$ cat config.mk
export PLATFORM = ihp-sg13g2
export DESIGN_NAME = board_win_scanner_flat
export DESIGN_NICKNAME = d
export VERILOG_FILES = /design/src/rtl/board_win_scanner_if.sv /design/src/rtl/board_win_scanner.sv /design/src/flat_wrapper.sv
export SDC_FILE = /design/constraint.sdc
export NUM_CORES = 1
export LEC_CHECK = 0
export BUFFER_PORTS_ARGS = -buffer_cell sg13g2_buf_1
export CORE_ASPECT_RATIO = 0.8
export CORE_MARGIN = 25
export CORE_UTILIZATION = 60
export DETAILED_ROUTE_END_ITERATION = 16
export GPL_TIMING_DRIVEN = 0
export HOLD_SLACK_MARGIN = 0.02
export PLACE_DENSITY = 0.93
export SYNTH_ARGS = -nofsm -noshare
export SYNTH_HDL_FRONTEND = slang
export SYNTH_SLANG_ARGS = --single-unit
$ cat constraint.sdc
create_clock -name clk -period 3.64 [get_ports clk]
set_input_delay 0.728 -clock clk [delete_from_list [all_inputs] [get_ports clk]]
set_output_delay 0.728 -clock clk [all_outputs]
set_load 0.02 [all_outputs]
$ cat src/rtl/board_win_scanner_if.sv
// Handshake and result bundle for board_win_scanner: start/board in, busy/done/results out.
interface board_win_scanner_if #(parameter int N = 3) ();
  logic           start;
  logic [N*N-1:0] ain;
  logic [N*N-1:0] bin;
  logic           busy;
  logic           done;
  logic [1:0]     winner;
  logic [1:0]     win_dir;
  logic [2:0]     win_r;
  logic [2:0]     win_c;
  logic           draw;
  logic           illegal;

  modport master (
    output start, ain, bin,
    input  busy, done, winner, win_dir, win_r, win_c, draw, illegal
  );

  modport slave (
    input  start, ain, bin,
    output busy, done, winner, win_dir, win_r, win_c, draw, illegal
  );
endinterface

$ cat src/rtl/board_win_scanner.sv
// Sequential N x N K-in-a-row scanner: one start cell per cycle, all four directions, both players.
//
//   state  | meaning
//   -------+----------------------------------------------------------
//   S_IDLE | waiting for start; latches board and clears accumulators
//   S_SCAN | evaluates one start cell per cycle, r-major order
//   S_DONE | copies accumulated results to outputs, pulses done
module board_win_scanner #(
  parameter int N = 3,
  parameter int K = 3
) (
  input  logic clk,
  input  logic reset_n,
  board_win_scanner_if.slave bus
);

  localparam int NN = N * N;
  localparam int BW = $clog2(NN);
  localparam logic [2:0] LAST = 3'(N - 1);

  typedef enum logic [1:0] {S_IDLE, S_SCAN, S_DONE} state_t;

  state_t state, state_nxt;

  logic [NN-1:0] brd_a, brd_b;
  logic [2:0]    cell_r, cell_c;
  logic [1:0]    acc_win;
  logic [1:0]    acc_dir;
  logic [2:0]    acc_r, acc_c;
  logic          found;
  logic [3:0]    hit_a, hit_b, hit_any;
  logic [1:0]    first_dir;
  logic          last_cell;

  assign last_cell = (cell_r == LAST) && (cell_c == LAST);
  assign hit_any   = hit_a | hit_b;

  // Per-direction line test from the current start cell; runs leaving the board never hit.
  always_comb begin
    int r0, c0, rr, cc, bi;
    logic in_a, in_b;
    hit_a = '0;
    hit_b = '0;
    r0 = int'(cell_r);
    c0 = int'(cell_c);
    rr = 0;
    cc = 0;
    bi = 0;
    in_a = 1'b0;
    in_b = 1'b0;
    for (int d = 0; d < 4; d++) begin
      in_a = 1'b1;
      in_b = 1'b1;
      for (int i = 0; i < K; i++) begin
        rr = r0 + ((d == 0) ? 0 : i);
        cc = (d == 1) ? c0 : ((d == 3) ? c0 - i : c0 + i);
        if (rr >= N || cc < 0 || cc >= N) begin
          in_a = 1'b0;
          in_b = 1'b0;
        end else begin
          bi = NN - 1 - (rr * N + cc);
          in_a = in_a & brd_a[BW'(bi)];
          in_b = in_b & brd_b[BW'(bi)];
        end
      end
      hit_a[2'(d)] = in_a;
      hit_b[2'(d)] = in_b;
    end
  end

  always_comb begin
    first_dir = 2'd3;
    if (hit_any[0])      first_dir = 2'd0;
    else if (hit_any[1]) first_dir = 2'd1;
    else if (hit_any[2]) first_dir = 2'd2;
  end

  always_ff @(posedge clk or negedge reset_n) begin
    if (!reset_n) state <= S_IDLE;
    else          state <= state_nxt;
  end

  always_comb begin
    state_nxt = state;
    case (state)
      S_IDLE:  if (bus.start) state_nxt = S_SCAN;
      S_SCAN:  if (last_cell) state_nxt = S_DONE;
      S_DONE:  state_nxt = S_IDLE;
      default: state_nxt = S_IDLE;
    endcase
  end

  always_ff @(posedge clk or negedge reset_n) begin
    if (!reset_n) begin
      brd_a       <= '0;
      brd_b       <= '0;
      cell_r      <= '0;
      cell_c      <= '0;
      acc_win     <= '0;
      acc_dir     <= '0;
      acc_r       <= '0;
      acc_c       <= '0;
      found       <= 1'b0;
      bus.busy    <= 1'b0;
      bus.done    <= 1'b0;
      bus.winner  <= '0;
      bus.win_dir <= '0;
      bus.win_r   <= '0;
      bus.win_c   <= '0;
      bus.draw    <= 1'b0;
      bus.illegal <= 1'b0;
    end else begin
      bus.busy <= (state_nxt != S_IDLE);
      bus.done <= (state == S_DONE);
      case (state)
        S_IDLE: begin
          if (bus.start) begin
            brd_a   <= bus.ain;
            brd_b   <= bus.bin;
            cell_r  <= '0;
            cell_c  <= '0;
            acc_win <= '0;
            acc_dir <= '0;
            acc_r   <= '0;
            acc_c   <= '0;
            found   <= 1'b0;
          end
        end
        S_SCAN: begin
          acc_win <= acc_win | {|hit_b, |hit_a};
          if (!found && (|hit_any)) begin
            found   <= 1'b1;
            acc_dir <= first_dir;
            acc_r   <= cell_r;
            acc_c   <= cell_c;
          end
          if (cell_c == LAST) begin
            cell_c <= '0;
            cell_r <= cell_r + 3'd1;
          end else begin
            cell_c <= cell_c + 3'd1;
          end
        end
        S_DONE: begin
          bus.winner  <= acc_win;
          bus.win_dir <= acc_dir;
          bus.win_r   <= acc_r;
          bus.win_c   <= acc_c;
          bus.draw    <= (&(brd_a | brd_b)) && (acc_win == 2'b00);
          bus.illegal <= |(brd_a & brd_b);
        end
        default: ;
      endcase
    end
  end

endmodule

$ cat src/flat_wrapper.sv
// flat-port wrapper written by rule: the top's interface ports become plain ports
module board_win_scanner_flat 
#(
  parameter int N = 3,
  parameter int K = 3
)
  (clk, reset_n, bus_start, bus_ain, bus_bin, bus_busy, bus_done, bus_winner, bus_win_dir, bus_win_r, bus_win_c, bus_draw, bus_illegal);
  board_win_scanner_if #(.N(N)) bus_i ();
  input  logic clk;
  input  logic reset_n;
  input wire logic [$bits(bus_i.start)-1:0] bus_start;
  input wire logic [$bits(bus_i.ain)-1:0] bus_ain;
  input wire logic [$bits(bus_i.bin)-1:0] bus_bin;
  output wire logic [$bits(bus_i.busy)-1:0] bus_busy;
  output wire logic [$bits(bus_i.done)-1:0] bus_done;
  output wire logic [$bits(bus_i.winner)-1:0] bus_winner;
  output wire logic [$bits(bus_i.win_dir)-1:0] bus_win_dir;
  output wire logic [$bits(bus_i.win_r)-1:0] bus_win_r;
  output wire logic [$bits(bus_i.win_c)-1:0] bus_win_c;
  output wire logic [$bits(bus_i.draw)-1:0] bus_draw;
  output wire logic [$bits(bus_i.illegal)-1:0] bus_illegal;
  assign bus_i.start = bus_start;
  assign bus_i.ain = bus_ain;
  assign bus_i.bin = bus_bin;
  assign bus_busy = bus_i.busy;
  assign bus_done = bus_i.done;
  assign bus_winner = bus_i.winner;
  assign bus_win_dir = bus_i.win_dir;
  assign bus_win_r = bus_i.win_r;
  assign bus_win_c = bus_i.win_c;
  assign bus_draw = bus_i.draw;
  assign bus_illegal = bus_i.illegal;
  board_win_scanner #(.N(N), .K(K)) u_core (.clk(clk), .reset_n(reset_n), .bus(bus_i));
endmodule
==> Word-level counts from Yosys, hierarchy flattened <==
Index checks and enable logic that the tools add are counted.
{ "op_classes": {"add_sub_neg": 16, "mul": 3, "order_cmp": 14, "n_eq_ne": 7, "muxes": 64, "n_bitwise": 12, "reduce_logical": 26} }
{ "ops": {"columns": ["cell", "count"], "rows": [
  ["32-bit by 3-bit greater-or-equal comparator with 1-bit output (second input constant)", 4],
  ["32-bit by 1-bit less-than comparator with 1-bit output (second input constant)", 2],
  ["32-bit by 3-bit multiplier with 4-bit output (second input constant)", 2],
  ["1-bit binary-select mux with 4-bit select", 10],
  ["1-bit 2-to-1 mux", 35],
  ["4-bit by 6-bit less-than comparator with 1-bit output (second input constant)", 5],
  ["3-bit case mux with 2 select lines", 4],
  ["4-bit adder", 5],
  ["4-bit subtractor (first input constant)", 5],
  ["3-bit 2-to-1 mux", 5],
  ["2-bit 2-to-1 mux", 6],
  ["2-bit case mux with 2 select lines", 3],
  ["9-bit bitwise AND", 1],
  ["1-bit logical OR", 9],
  ["9-bit bitwise OR", 1],
  ["9-bit AND reduction", 1],
  ["9-bit OR reduction", 1],
  ["3-bit by 1-bit adder with 4-bit output (second input constant)", 2],
  ["3-bit by 2-bit adder with 4-bit output (second input constant)", 2],
  ["1-bit bitwise AND", 8],
  ["3-bit by 1-bit adder with 3-bit output (second input constant)", 2],
  ["3-bit by 2-bit equality test with 1-bit output (second input constant)", 2],
  ["3-bit by 2-bit greater-or-equal comparator with 1-bit output (second input constant)", 2],
  ["3-bit AND reduction", 2],
  ["15 further kinds", 23]
]} }
{ "totals": {"regBits": 51, "output_inout_bits": 14} }

==> Logic depth before layout (Yosys ltp) <==
Gate-level depths: netlist of run 1.
{ "depth": {"depth_word": 16, "mapped_depth": 14} }

==> Least setup slack after synthesis of run 1 <==
OpenSTA, ideal clock, no wires.
{ "synth_path": {"path_type": "reg2reg", "start": "reg u_core.cell_c[1]", "end": "reg u_core.acc_r[0]", "setup_time_ns": 0.122, "arrival_time_ns": 1.768, "t_required_ns": 3.518, "path_slack_ns": 1.750, "path_stages_with_launch": 13, "path_buffers": 2, "synth_period_minus_slack_ns": 1.890, "path_cell_list": "dfrbpq_1 buf_16 nand2b_2 a21oi_2 mux2_1 xnor2_1 mux4_1 a221oi_1 nor3_2 a21oi_2 a21o_2 buf_8 mux2_1"} }
{ "synth_via": {"elab_chain_len": 15} }
{ "synth_lines": {"columns": ["element", "line", "rtl"], "rows": [
  ["start: declaration", "board_win_scanner.sv:26", "logic [2:0] cell_r, cell_c;"],
  ["start signal: assignment", "board_win_scanner.sv:141", "cell_c <= cell_c + 3'd1;"],
  ["3-bit by 1-bit adder with 4-bit output or 4-bit adder (tied branches)", "board_win_scanner.sv:56, board_win_scanner.sv:61", null],
  ["4-bit adder or 4-bit subtractor (tied branches)", "board_win_scanner.sv:61", "bi = NN - 1 - (rr * N + cc);"],
  ["4-bit subtractor, or another cell as far along", "board_win_scanner.sv:61", null],
  ["1-bit binary-select mux with 4-bit select, or another cell as far along", "board_win_scanner.sv:62", "in_a = in_a & brd_a[BW'(bi)];"],
  ["1-bit 2-to-1 mux (on tied branches)", "board_win_scanner.sv:62, board_win_scanner.sv:63", null],
  ["1-bit 2-to-1 mux (on tied branches)", "board_win_scanner.sv:62, board_win_scanner.sv:57, board_win_scanner.sv:63", null],
  ["1-bit bitwise AND (on tied branches)", "board_win_scanner.sv:62, board_win_scanner.sv:63", null],
  ["1-bit 2-to-1 mux", "board_win_scanner.sv:57", "if (rr >= N || cc < 0 || cc >= N) begin"],
  ["1-bit bitwise AND (on tied branches)", "board_win_scanner.sv:62, board_win_scanner.sv:63", null],
  ["1-bit 2-to-1 mux", "board_win_scanner.sv:57", null],
  ["2-bit bitwise OR (*)", "board_win_scanner.sv:36", "assign hit_any = hit_a | hit_b;"],
  ["4-bit OR reduction (*)", "board_win_scanner.sv:131", "if (!found && (|hit_any)) begin"],
  ["1-bit logical AND (*)", "board_win_scanner.sv:131", null],
  ["2-bit by 1-bit inequality test with 1-bit output (no source line) (*)", null, null],
  ["3-bit AND reduction (no source line) (*)", null, null],
  ["end signal: assignment", "board_win_scanner.sv:134", "acc_r <= cell_r;"],
  ["end: declaration", "board_win_scanner.sv:29", "logic [2:0] acc_r, acc_c;"]
]} }
Every way passes the cells marked *; elsewhere a longest branch is shown, timed or not. The select of a mux whose other input is x is not followed.
A chain may end at the register's enable or synchronous reset.

==> Worst setup path after layout of run 1 <==
{ "layout_path": {"start": "reg u_core.cell_r[1]", "end": "reg u_core.acc_dir[0]"} }
{ "layout_via": {"elab_chain_len": 16} }
{ "layout_lines": {"columns": ["element", "line", "rtl"], "rows": [
  ["start: declaration", "board_win_scanner.sv:26", null],
  ["start signal: assignment", "board_win_scanner.sv:139", "cell_r <= cell_r + 3'd1;"],
  ["3-bit by 1-bit adder with 4-bit output or 3-bit by 2-bit multiplier with 4-bit output (tied branches)", "board_win_scanner.sv:55, board_win_scanner.sv:61", null],
  ["32-bit by 3-bit multiplier with 4-bit output or 4-bit adder (tied branches)", "board_win_scanner.sv:61", null],
  ["4-bit adder or 4-bit subtractor (tied branches)", "board_win_scanner.sv:61", null],
  ["4-bit subtractor, or another cell as far along", "board_win_scanner.sv:61", null],
  ["1-bit binary-select mux with 4-bit select, or another cell as far along", "board_win_scanner.sv:62", null],
  ["1-bit 2-to-1 mux (on tied branches)", "board_win_scanner.sv:62, board_win_scanner.sv:63", null],
  ["1-bit 2-to-1 mux (on tied branches)", "board_win_scanner.sv:62, board_win_scanner.sv:57, board_win_scanner.sv:63", null],
  ["1-bit bitwise AND (on tied branches)", "board_win_scanner.sv:62, board_win_scanner.sv:63", null],
  ["1-bit 2-to-1 mux", "board_win_scanner.sv:57", null],
  ["1-bit bitwise AND (on tied branches)", "board_win_scanner.sv:62, board_win_scanner.sv:63", null],
  ["1-bit 2-to-1 mux", "board_win_scanner.sv:57", null],
  ["2-bit bitwise OR (*)", "board_win_scanner.sv:36", null],
  ["2-bit 2-to-1 mux or 4-bit OR reduction (tied branches)", "board_win_scanner.sv:74, board_win_scanner.sv:131", null],
  ["2-bit 2-to-1 mux or 1-bit logical AND (tied branches)", "board_win_scanner.sv:73, board_win_scanner.sv:131", null],
  ["2-bit 2-to-1 mux or 2-bit by 1-bit inequality test with 1-bit output (tied branches)", null, null],
  ["2-bit case mux with 2 select lines or 3-bit AND reduction (tied branches)", null, null],
  ["end signal: assignment", "board_win_scanner.sv:133", "acc_dir <= first_dir;"],
  ["end: declaration", "board_win_scanner.sv:28", "logic [1:0] acc_dir;"]
]} }
Marks and branches as above.

==> results of run 1 <==
==> area by class of cell <==
type                       count  area share (%)
multi-input combinational    276            47.0
clock buffer                   9            1.88
buffer                        39            6.94
sequential                    51            35.9
timing repair buffer          64            6.68
clock inverter                 5           0.391
inverter                      15            1.17
==> worst paths after layout <==
path | from | end | slack, ns | cells after the start
setup / recovery | u_core.cell_r[1] | u_core.acc_dir[0] | 0.95 | 16
hold / removal | u_core.acc_c[2] | u_core.acc_c[2] | 0.28 | 1
setup reg to reg | u_core.cell_r[1] | u_core.acc_dir[0] | 0.95 | 16
hold reg to reg | u_core.acc_c[2] | u_core.acc_c[2] | 0.28 | 1
max in group asynchronous | reset_n | u_core.brd_b[7] | 2.26 | 4
min in group asynchronous | reset_n | u_core.brd_a[8] | 0.80 | 2
==> placed cells by master (no fill, tap or decap), drive strengths merged <==
cell,n
buf,112
mux2,51
dfrbpq,51
o21ai,34
nand2,32
nor2,31
inv,20
a21oi,18
and2,16
a22oi,13
nor2b,13
a221oi,10
nand2b,10
nand3,8
xnor2,7
mux4,7
nor4,5
and3,5
nor3,5
or2,3
xor2,3
nand4,3
a21o,2
==> power by group <==
group	total (mW)	internal (mW)	switching [mW]
sequential	1.10	1.01	0.0896
clock	0.225	0.0954	0.129
combinational	1.91	0.946	0.961
total	3.23	2.05	1.18
==> through the flow <==
step | power (mW) | hold WS (ns)
floorplan | 2.55 | 0.259
global placement | 2.82 | 0.268
detailed placement | 2.96 | 0.270
CTS | 3.19 | 0.285
global route | 3.41 | 0.303
finish | 3.23 | 0.284
==> state kept, by name, indices dropped and copies added (netlist names), 3 cells and up <==
register / cells
u_core.acc_c: 3
u_core.cell_c: 3
u_core.acc_r: 3
u_core.cell_r: 3
u_core.brd_a: 9
u_core.bus.win_r: 3
u_core.bus.win_c: 3
u_core.brd_b: 9
==> cells by family after synthesis <==
family | Yosys count | share of synthesized area (%)
AO/OA/AOI/OAI | 77 | 12.6
XOR/XNOR | 10 | 2.29
flip-flops | 51 | 39.4
multiplexers | 58 | 18.8
AND/OR/NAND/NOR | 131 | 18.0
buffers and inverters | 54 | 8.91
==> routing by layer <==
layer / up-vias / share of wire, % / track usage [%]
Metal5: - / 0.55 / 0.0461
Metal1: 1530 / - / -
Metal4: 13 / 7.8 / 0.136
Metal2: 1433 / 48 / 19.5
Metal3: 223 / 44 / 12.6
==> critical path, cell delays in order, from the launching register on <==
cell,delay [ns]
dfrbpq_1,0.25
xor2_1,0.16
buf_4,0.13
buf_1,0.17
xnor2_1,0.13
buf_4,0.12
buf_1,0.18
mux2_1,0.20
mux2_1,0.16
and3_1,0.11
a221oi_1,0.09
a22oi_1,0.10
o21ai_1,0.16
a21o_2,0.15
buf_8,0.07
buf_1,0.17
mux2_1,0.21
==> impl_results.md, run 1 <==
- Outcome: finished clean
- Share of cells above drive strength 1: 7.41%
- WL Metal2: 6380 µm
- Final-stage net count: 477
- Rows: 23
- Initial core utilization: 63.8%
- CP endpoint kind: flop
- FF/Latch Area: 2500 µm²
- Synthesized area per cell: 16.6 µm²
- Tcrit/Tclk final: 73.8%
- IO Pins: 35
- Final Core Density: 70.0%
- Fmax: 0.372 GHz
- Post-synth cell types: 34
- Synth cell count leaders: dfrbpq_1 (51), mux2_1 (51), o21ai_1 (34)
- Iter 0 DRT Violations: 302
- Slew Limit Fails: 0
- GRT Overall Usage: 7.87%
- Top-area cell type share of the netlist area: 39.4%
- Inst Count DP: 444
- Main synth FF type: dfrbpq_1
- Multi-input gate area: 3270 µm²
- Number of hold buffers added after CTS: 0
- CTS root buf: buf_4
- Max-slew headroom: 86.6%
- Via count: 3,199
- Sequential fraction of the synthesis area: 39.4%
- CP max FO: 8
- Setup slack after layout: 0.955 ns
- Maximum VDD drop: 0.00537 V
- H-tree levels: 3
- Overflow after GRT: 0
- Routed length per instance: 29.1 µm
- Final WL: 13,300 µm
- CTS buffer count: 9
- Final HPWL DP: 10,600 µm
- WL Metal3: 5850 µm
- Vias per cell: 6.97
- Core area: 9930 µm²
- Yosys top cell by area: dfrbpq_1
- Layout fillers: 456
- Worst hold-check path type: reg -> reg
- Chip width: 165 µm
- RSZ-0062 raised after global routing: false
- Residual DRC count: 0
- N_taps: 0
- Max-cap viol count: 0
- Crit path required time: 3.76 ns
- Placed Area: 6790 µm²
- Die Ht: 142 µm
- PD cells: 464 nW/µm²
- Largest net degree at the start of global routing: 11
- Startpoint types: flop
- Layout area overhead: 9.83%
- Fin cells: 459
- Antenna violations before repair: 0
- ANT nets after route: 0
- Post-cts resize count: 0
- Leakage: 232 nW
- Largest cells by area after synthesis: dfrbpq_1 (39%), mux2_1 (15%), o21ai_1 (4.9%)
- Syn Nets: 402
- CTS tree: done
- Final Hold Fails: 0
- Number of synthesized register bits: 51
- DP Worst Slack: 1.04 ns
- Worst-path clk slew: 0.06 ns
- Post-CTS Setup Bufs: 0
- CTS Sinks: 51
- PortBufs: 34
- CP arrival: 2.80 ns
- First-pass GRT wire length: 21,000 µm
- Gate Count Post-Synth: 381
- Worst-Margin Slew: 0.337 ns
- Cell Area, Synth: 6330 µm²
- Synth Warn #: 1
- Die area: 23,400 µm²
- Drt first pass iters: 5
- Final Wtd Congestion: 0.531
- Bufs on Longest Clock Path: 2
- Setup TNS: 0 ns
- Vias in the first global route: 3,146
- # setup viols final: 0
- Pins over their fanout limit: 0
- Worst skew pair latency: 0.24 ns
- Critical path class: reg -> reg
- Design area: 6960 µm²
- Metal4 WL post-DR: 1040 µm
- Worst Clk Skew: 0.0126 ns
- Diode count: 0
- Fin crit period: 2.69 ns
Power figures use the tool's default switching activity.
==> run 2: changes to the inputs <==
CORE_UTILIZATION = 54   (was 60)
PLACE_DENSITY = 0.89   (was 0.93)
clock period = 2.4 ns   (was 3.64 ns; I/O delays follow)
==> run 2 against run 1 <==
Net effect:
- clock power up 52%
- power is 57% higher
- global-route usage shrank 0.66 points
- critical path depth is 1 higher
- flip-flop and latch count unchanged
- via count increased by 1.9%
- first-iteration DRC count shrank 15%
- largest power group unchanged
==> impl_results.md, run 2 (same netlist as run 1, synthesis figures left out) <==
- Outcome: finished clean
- Final Hold Fails: 0 (unchanged)
- Crit path required time: 2.52 ns (-1.24 ns)
- Overall power: 5.08 mW (+57%)
- Initial core utilization: 55.6% (-8.1 points)
- Slew Limit Fails: 0 (unchanged)
- Bufs on Longest Clock Path: 2 (unchanged)
- PD cells: 719 nW/µm² (+55%)
- First-pass GRT wire length: 20,900 µm (-0.28%)
- Startpoint types: flop
- Max-cap viol count: 0 (unchanged)
- # setup viols final: 0 (unchanged)
- Tcrit/Tclk final: 95.6% (+22 points)
- Drt first pass iters: 5 (unchanged)
- Worst hold-check path type: reg -> reg
- Hold path depth: 1 (unchanged)
- Min-Delay Startpoint: u_core.acc_dir[1]
- CTS Sinks: 51 (unchanged)
- PortBufs: 34 (unchanged)
- Top Registers: u_core.brd_a: 9 flops, u_core.brd_b: 9 flops
- Layout area overhead: 11.5%
- Final WL: 13,500 µm (+1.5%)
- Rows: 25 (+8.7%)
- Final-stage net count: 483 (+1.3%)
- R2R Path Start: u_core.cell_r[0]
- Net Sw Frac: 36.5% (about the same)
- IO Pins: 35 (unchanged)
- H-tree levels: 3 (unchanged)
- N_taps: 0 (unchanged)
- Die area: 25,100 µm² (+7.4%)
- ANT nets after route: 0 (unchanged)
- Final Wtd Congestion: 0.520 (-1.9%)
- Iter 0 DRT Violations: 258 (-15%)
- Fin cells: 465 (+1.3%)
- CP arrival: 2.41 ns (-0.39 ns)
- Worst-Margin Slew: 0.316 ns (-0.0201 ns)
- GRT Overall Usage: 7.21% (-0.66 points)
- Core area: 11,400 µm² (+15%)
- Worst-case reg-to-reg path depth: 17 (+1)
- Most common cell after layout, fill and taps aside: buf_1
- Final HPWL DP: 10,600 µm (+0.41%)
- CP max FO: 8 (unchanged)
- Share of cells above drive strength 1: 9.89% (+2.5 points)
- Pint: 3.22 mW (+57%)
- Chip width: 171 µm (+3.8%)
- Sw Pwr: 1.85 mW (+57%)
- Worst-path clk slew: 0.06 ns (about the same)
- Vias per cell: 7.01 (+0.62%)
- Overflow after GRT: 0 (unchanged)
- Routed length per instance: 29.1 µm (+0.15%)
- Vias in the first global route: 3,136 (-0.32%)
- Residual DRC count: 0 (unchanged)
- Die Ht: 147 µm (+3.5%)
- Via count: 3,261 (+1.9%)
- Inst Count DP: 445 (+0.23%)
- Max-slew headroom: 87.4% (+0.80 points)
- Seq pwr share: 32.9% (-1.1 points)
- Combinational power share: 60.4% (+1.4 points)
- Pins over their fanout limit: 0 (unchanged)
- Clk pwr share: 6.8% (-0.2 points)
- Setup crit start: u_core.cell_r[0]
- CTS tree: done
- Worst skew pair latency: 0.24 ns (about the same)
- Antenna violations before repair: 0 (unchanged)
- Final Core Density: 62.0% (-8.0 points)
- Critical path class: reg -> reg
- Commonest non-fill, non-tap cells in the layout: buf_1 (86), mux2_1 (50), dfrbpq_1 (48), o21ai_1 (34), nand2_1 (31)
- Number of hold buffers added after CTS: 0 (unchanged)
- Largest net degree at the start of global routing: 9 (-2)
- Diode count: 0 (unchanged)
- Worst Clk Skew: 0.00869 ns (-0.00391 ns)
- CTS buffer count: 9 (unchanged)
- Leakage: 314 nW (+35%)
- CP endpoint kind: flop
- Maximum VDD drop: 0.0101 V (+89%)
- CTS root buf: buf_4
- Fin crit period: 2.30 ns (-0.390 ns)
- Fmax: 0.436 GHz (+17%)
## run 2: changes by cell type in the layout (fill, tap and decap cells not counted)
cell      previous run  this run
buf_4               14        19
dfrbpq_1            51        48
dfrbpq_2             0         3
buf_1               88        86
buf_2                3         5
buf_8                5         6
mux2_1              51        50
mux2_2               0         1
## run 2: timing repair
item | CTS | global route
endpoints found under the setup margin | 9 | 8
hold endpoints to repair | 0 | 0
resized for setup | 7 | 9
pin swaps | 1 | 5
setup buffers | 3 | 3
## run 2: power groups by stage
| stage | combinational (mW) | sequential (mW) | clock [mW] |
|---|---|---|---|
| 3_3_place_gp | 2.62 | 1.67 | 0 |
| 2_1_floorplan | 2.22 | 1.64 | 0 |
| 5_1_grt | 3.25 | 1.69 | 0.377 |
| 4_1_cts | 2.91 | 1.67 | 0.348 |
| 3_5_place_dp | 2.82 | 1.68 | 0 |
| 6_report | 3.06 | 1.67 | 0.343 |
## run 2: critical path, stage by stage, from the launching register on
cell and delay, ns:
dfrbpq_2 0.21, buf_16 0.07, buf_4 0.10, nor2b_2 0.04, buf_8 0.08, nor2_2 0.09
buf_8 0.10, buf_4 0.11, mux2_1 0.18, mux2_1 0.15, mux2_1 0.15, a221oi_1 0.15
a22oi_1 0.10, o21ai_1 0.13, a21o_2 0.15, buf_8 0.07, buf_4 0.11, mux2_1 0.16
## run 2: worst paths after layout
path	endpoint	slack (ns)
max reg2reg	u_core.acc_c[1]	0.10
max in group asynchronous	u_core.bus.done	1.12
min reg2reg	u_core.acc_dir[1]	0.28
min in group asynchronous	u_core.brd_b[8]	0.72
max	u_core.acc_c[1]	0.10
min	u_core.acc_dir[1]	0.28
## run 2: per-layer routing
| metal | vias to the layer above | GRT usage [%] | wire, µm |
|---|---|---|---|
| Metal2 | 1499 | 17.3 | 6250 |
| Metal4 | 13 | 0.268 | 1040 |
| Metal3 | 211 | 11.8 | 6170 |
| Metal5 | - | 0 | 70 |
| Metal1 | 1538 | - | - |
## run 2: metrics by stage
stage,cell area [µm²],worst slack [ns],hold slack [ns],TNS (ns)
detailed placement,6800,-0.229,0.272,-1.56
global route,7060,-0.00447,0.296,-0.0118
floorplan,6330,0.510,0.259,0
finish,7060,0.105,0.282,0
CTS,7010,0.0112,0.287,0
global placement,6580,0.356,0.268,0
## run 2: layout make-up
type	instances	area, µm²
buffer	39	483
clock buffer	9	131
clock inverter	5	27.2
fill	577	4320
inverter	15	81.6
multi-input combinational	276	3270
sequential	51	2500
timing repair buffer	70	564
==> run 3: changes to the inputs <==
ABC_AREA = 1   (was default)
CORE_UTILIZATION = 55   (was 54)
PLACE_DENSITY = 0.9   (was 0.89)
==> run 3 against run 2 <==
Net effect:
- synthesized cell count increased by 31%
- die area increased by 0.84%
- largest cell class unchanged
- cell count increased by 26%
- routed wire length decreased by 4.1%
- critical path type unchanged
- core utilization increased by 1.4 points
- register-to-register slack improved by 0.04 ns
- critical path depth increased by 4
- count of clock-buffer cells in the layout unchanged
==> impl_results.md, run 3 <==
- Outcome: finished clean
- Design area: 7250 µm² (+2.6%)
- Gate Count Post-Synth: 500 (+31%)
- Layout fillers: 609 (+5.5%)
- Bufs on Longest Clock Path: 2 (unchanged)
- Chip width: 172 µm (+0.43%)
- Yosys top cell by area: dfrbpq_1
- Largest net degree at the start of global routing: 9 (unchanged)
- Vias in the first global route: 3,427 (+9.3%)
- First-pass GRT wire length: 20,700 µm (-0.93%)
- Core area: 11,400 µm² (+0.40%)
- Tcrit/Tclk final: 94.0% (-1.7 points)
- FF/Latch Area: 2500 µm² (-0.22%)
- Drt first pass iters: 4 (-1)
- ANT nets after route: 0 (unchanged)
- Share of cells above drive strength 1: 11.9% (+2.0 points)
- N_taps: 0 (unchanged)
- Vias per cell: 5.98 (-15%)
- CTS root buf: buf_4
- Final HPWL DP: 10,500 µm (-1.3%)
- CTS tree: done
- Largest family of logic cells by synthesized area: simple AND/OR/NAND/NOR gates
- Fmax: 0.443 GHz (+1.8%)
- Worst Clk Skew: 0.00827 ns (-0.000424 ns)
- Complex-gate fraction of the synthesized area: 9.86% (-2.7 points)
- Rows: 25 (unchanged)
- Final Hold Fails: 0 (unchanged)
- Worst-Margin Slew: 0.320 ns (+0.00360 ns)
- IO Pins: 35 (unchanged)
- Largest cells by area after synthesis: dfrbpq_1 (38%), nand2_1 (15%), nand3_1 (6.4%)
- Number of synthesized register bits: 51 (unchanged)
- Die Ht: 147 µm (+0.40%)
- Antenna violations before repair: 0 (unchanged)
- Slew Limit Fails: 0 (unchanged)
- Fin crit period: 2.26 ns (-0.0401 ns)
- Worst-path clk slew: 0.05 ns (about the same)
- CP endpoint kind: flop
- Initial core utilization: 57.1% (+1.5 points)
- Max-cap viol count: 0 (unchanged)
- Synthesized area per cell: 13.1 µm² (-21%)
- Syn Nets: 521 (+30%)
- GRT Overall Usage: 6.94% (-0.26 points)
- Die area: 25,300 µm² (+0.84%)
- Commonest non-fill, non-tap cells in the layout: nand2_1 (130), buf_1 (70), inv_1 (53), dfrbpq_1 (51)
- Via count: 3,512 (+7.7%)
- CTS Sinks: 51 (unchanged)
- Mux contribution to synthesized area: 3.61% (-15 points)
- Final Core Density: 63.4% (+1.4 points)
- Final WL: 13,000 µm (-4.1%)
- Sequential fraction of the synthesis area: 38.3% (-1.2 points)
- Worst skew pair latency: 0.24 ns (about the same)
- Overflow after GRT: 0 (unchanged)
- Max-slew headroom: 87.2% (-0.14 points)
- CTS buffer count: 9 (unchanged)
- Iter 0 DRT Violations: 220 (-15%)
- # setup viols final: 0 (unchanged)
- Worst hold-check path type: reg -> reg
- Crit path required time: 2.52 ns (about the same)
- Multi-input gate area: 3400 µm² (+3.8%)
- Most common cell after layout, fill and taps aside: nand2_1
- Cell with the most instances after synthesis: nand2_1
- Startpoint types: flop
- Residual DRC count: 0 (unchanged)
- PortBufs: 34 (unchanged)
- Critical path class: reg -> reg
- Final-stage net count: 605 (+25%)
- Placed Area: 6950 µm² (+2.2%)
- Pins over their fanout limit: 0 (unchanged)
- Top Registers: u_core.brd_a: 9 flops, u_core.brd_b: 9 flops
- Synth Warn #: 1 (unchanged)
- Main synth FF type: dfrbpq_1
- XOR/XNOR Fraction of Synth Area: 4.89% (+2.6 points)
- Routed length per instance: 22.1 µm (-24%)
- Cell Area, Synth: 6530 µm² (+3.1%)
- CP max FO: 8 (unchanged)
- H-tree levels: 3 (unchanged)
- Diode count: 0 (unchanged)
- Layout area overhead: 11.0%
- Final Wtd Congestion: 0.518 (-0.54%)
- Area share of and/or/nand/nor cells after synthesis: 33.5% (+16 points)
- FF-to-FF setup slack: 0.14 ns (+0.04 ns)
- Synth cell count leaders: nand2_1 (133), dfrbpq_1 (51), inv_1 (48)
- Top-area cell type share of the netlist area: 38.3% (-1.2 points)
- Post-synth cell types: 28 (-18%)
- CP arrival: 2.37 ns (-0.04 ns)
[run 3: changes by cell type after synthesis, moves of 19 or more]
cell	delta
nand2_1	+102
inv_1	+33
nand3_1	+38
nand2_2	+19
mux2_1	-38
buf_1	-19
[run 3: worst paths after layout]
path / startpoint / end / depth (start not counted)
setup / recovery: u_core.cell_c[1] / u_core.acc_c[1] / 21
hold / removal: u_core.acc_dir[1] / u_core.acc_dir[1] / 2
setup reg to reg: u_core.cell_c[1] / u_core.acc_c[1] / 21
hold reg to reg: u_core.acc_dir[1] / u_core.acc_dir[1] / 2
max in group asynchronous: reset_n / u_core.bus.win_r[1] / 4
min in group asynchronous: reset_n / u_core.brd_b[3] / 2
[run 3: what timing repair did]
| item | 4_1_cts | 5_1_grt |
|---|---|---|
| pin swaps | 1 | 6 |
| gates cloned | 0 | 0 |
| setup buffers | 3 | 12 |
| hold buffers | 0 | 0 |
| gates resized for setup | 3 | 8 |
| hold endpoints to repair | 0 | 0 |
| endpoints found under the setup margin | 8 | 9 |
[run 3: critical path, stage by stage (launching register included)]
cell and delay, ns:
dfrbpq_1 0.22, buf_16 0.09, buf_2 0.13, xnor2_1 0.13, buf_1 0.09, buf_1 0.08
xnor2_1 0.18, buf_2 0.15, buf_2 0.13, o21ai_1 0.09, nand3_1 0.05, nand2_1 0.07
nand2_1 0.05, nand2_1 0.09, nand2_1 0.06, nor2b_2 0.05, a21oi_2 0.08, nand2_2 0.06
nand2_2 0.05, buf_1 0.12, nand3_1 0.11, nand2_2 0.06
[run 3: logic make-up (layout without fill, tap and decap cells)]
group,after synthesis,in the layout
simple gates,270,270
buf+inv,75,162
compound gates,69,69
flops,51,51
xor+xnor,22,22
mux,13,13
[run 3: final cells by class]
cell class              instances  share of cell area [%]
multi-input cells             374                    46.9
flip-flops and latches         51                    34.5
repair buffers                 73                    7.58
inverters                      55                    4.46
plain buffers                  20                    4.43
clock buffers                   9                    1.80
clock inverters                 5                   0.375
[run 3: per-stage QoR]
step / setup TNS (ns) / worst slack [ns] / hold WS (ns) / cells
floorplan: 0 / 0.623 / 0.244 / 500
global placement: 0 / 0.322 / 0.259 / 534
detailed placement: -0.664 / -0.109 / 0.267 / 558
CTS: 0 / 0.000600 / 0.281 / 575
global route: -0.0220 / -0.0186 / 0.302 / 587
finish: 0 / 0.145 / 0.279 / 587
[run 3: per-layer routing]
metal | track usage [%] | share of wire [%] | wire length, µm
Metal2 | 17.0 | 50 | 6440
Metal3 | 11.2 | 44 | 5730
Metal4 | 0.249 | 6.0 | 785
Metal5 | 0 | 0.14 | 18
Power of run 3 is left out: the tool's default activity adds up to more than one toggle a clock period on the data nets, which glitch-free logic cannot reach.
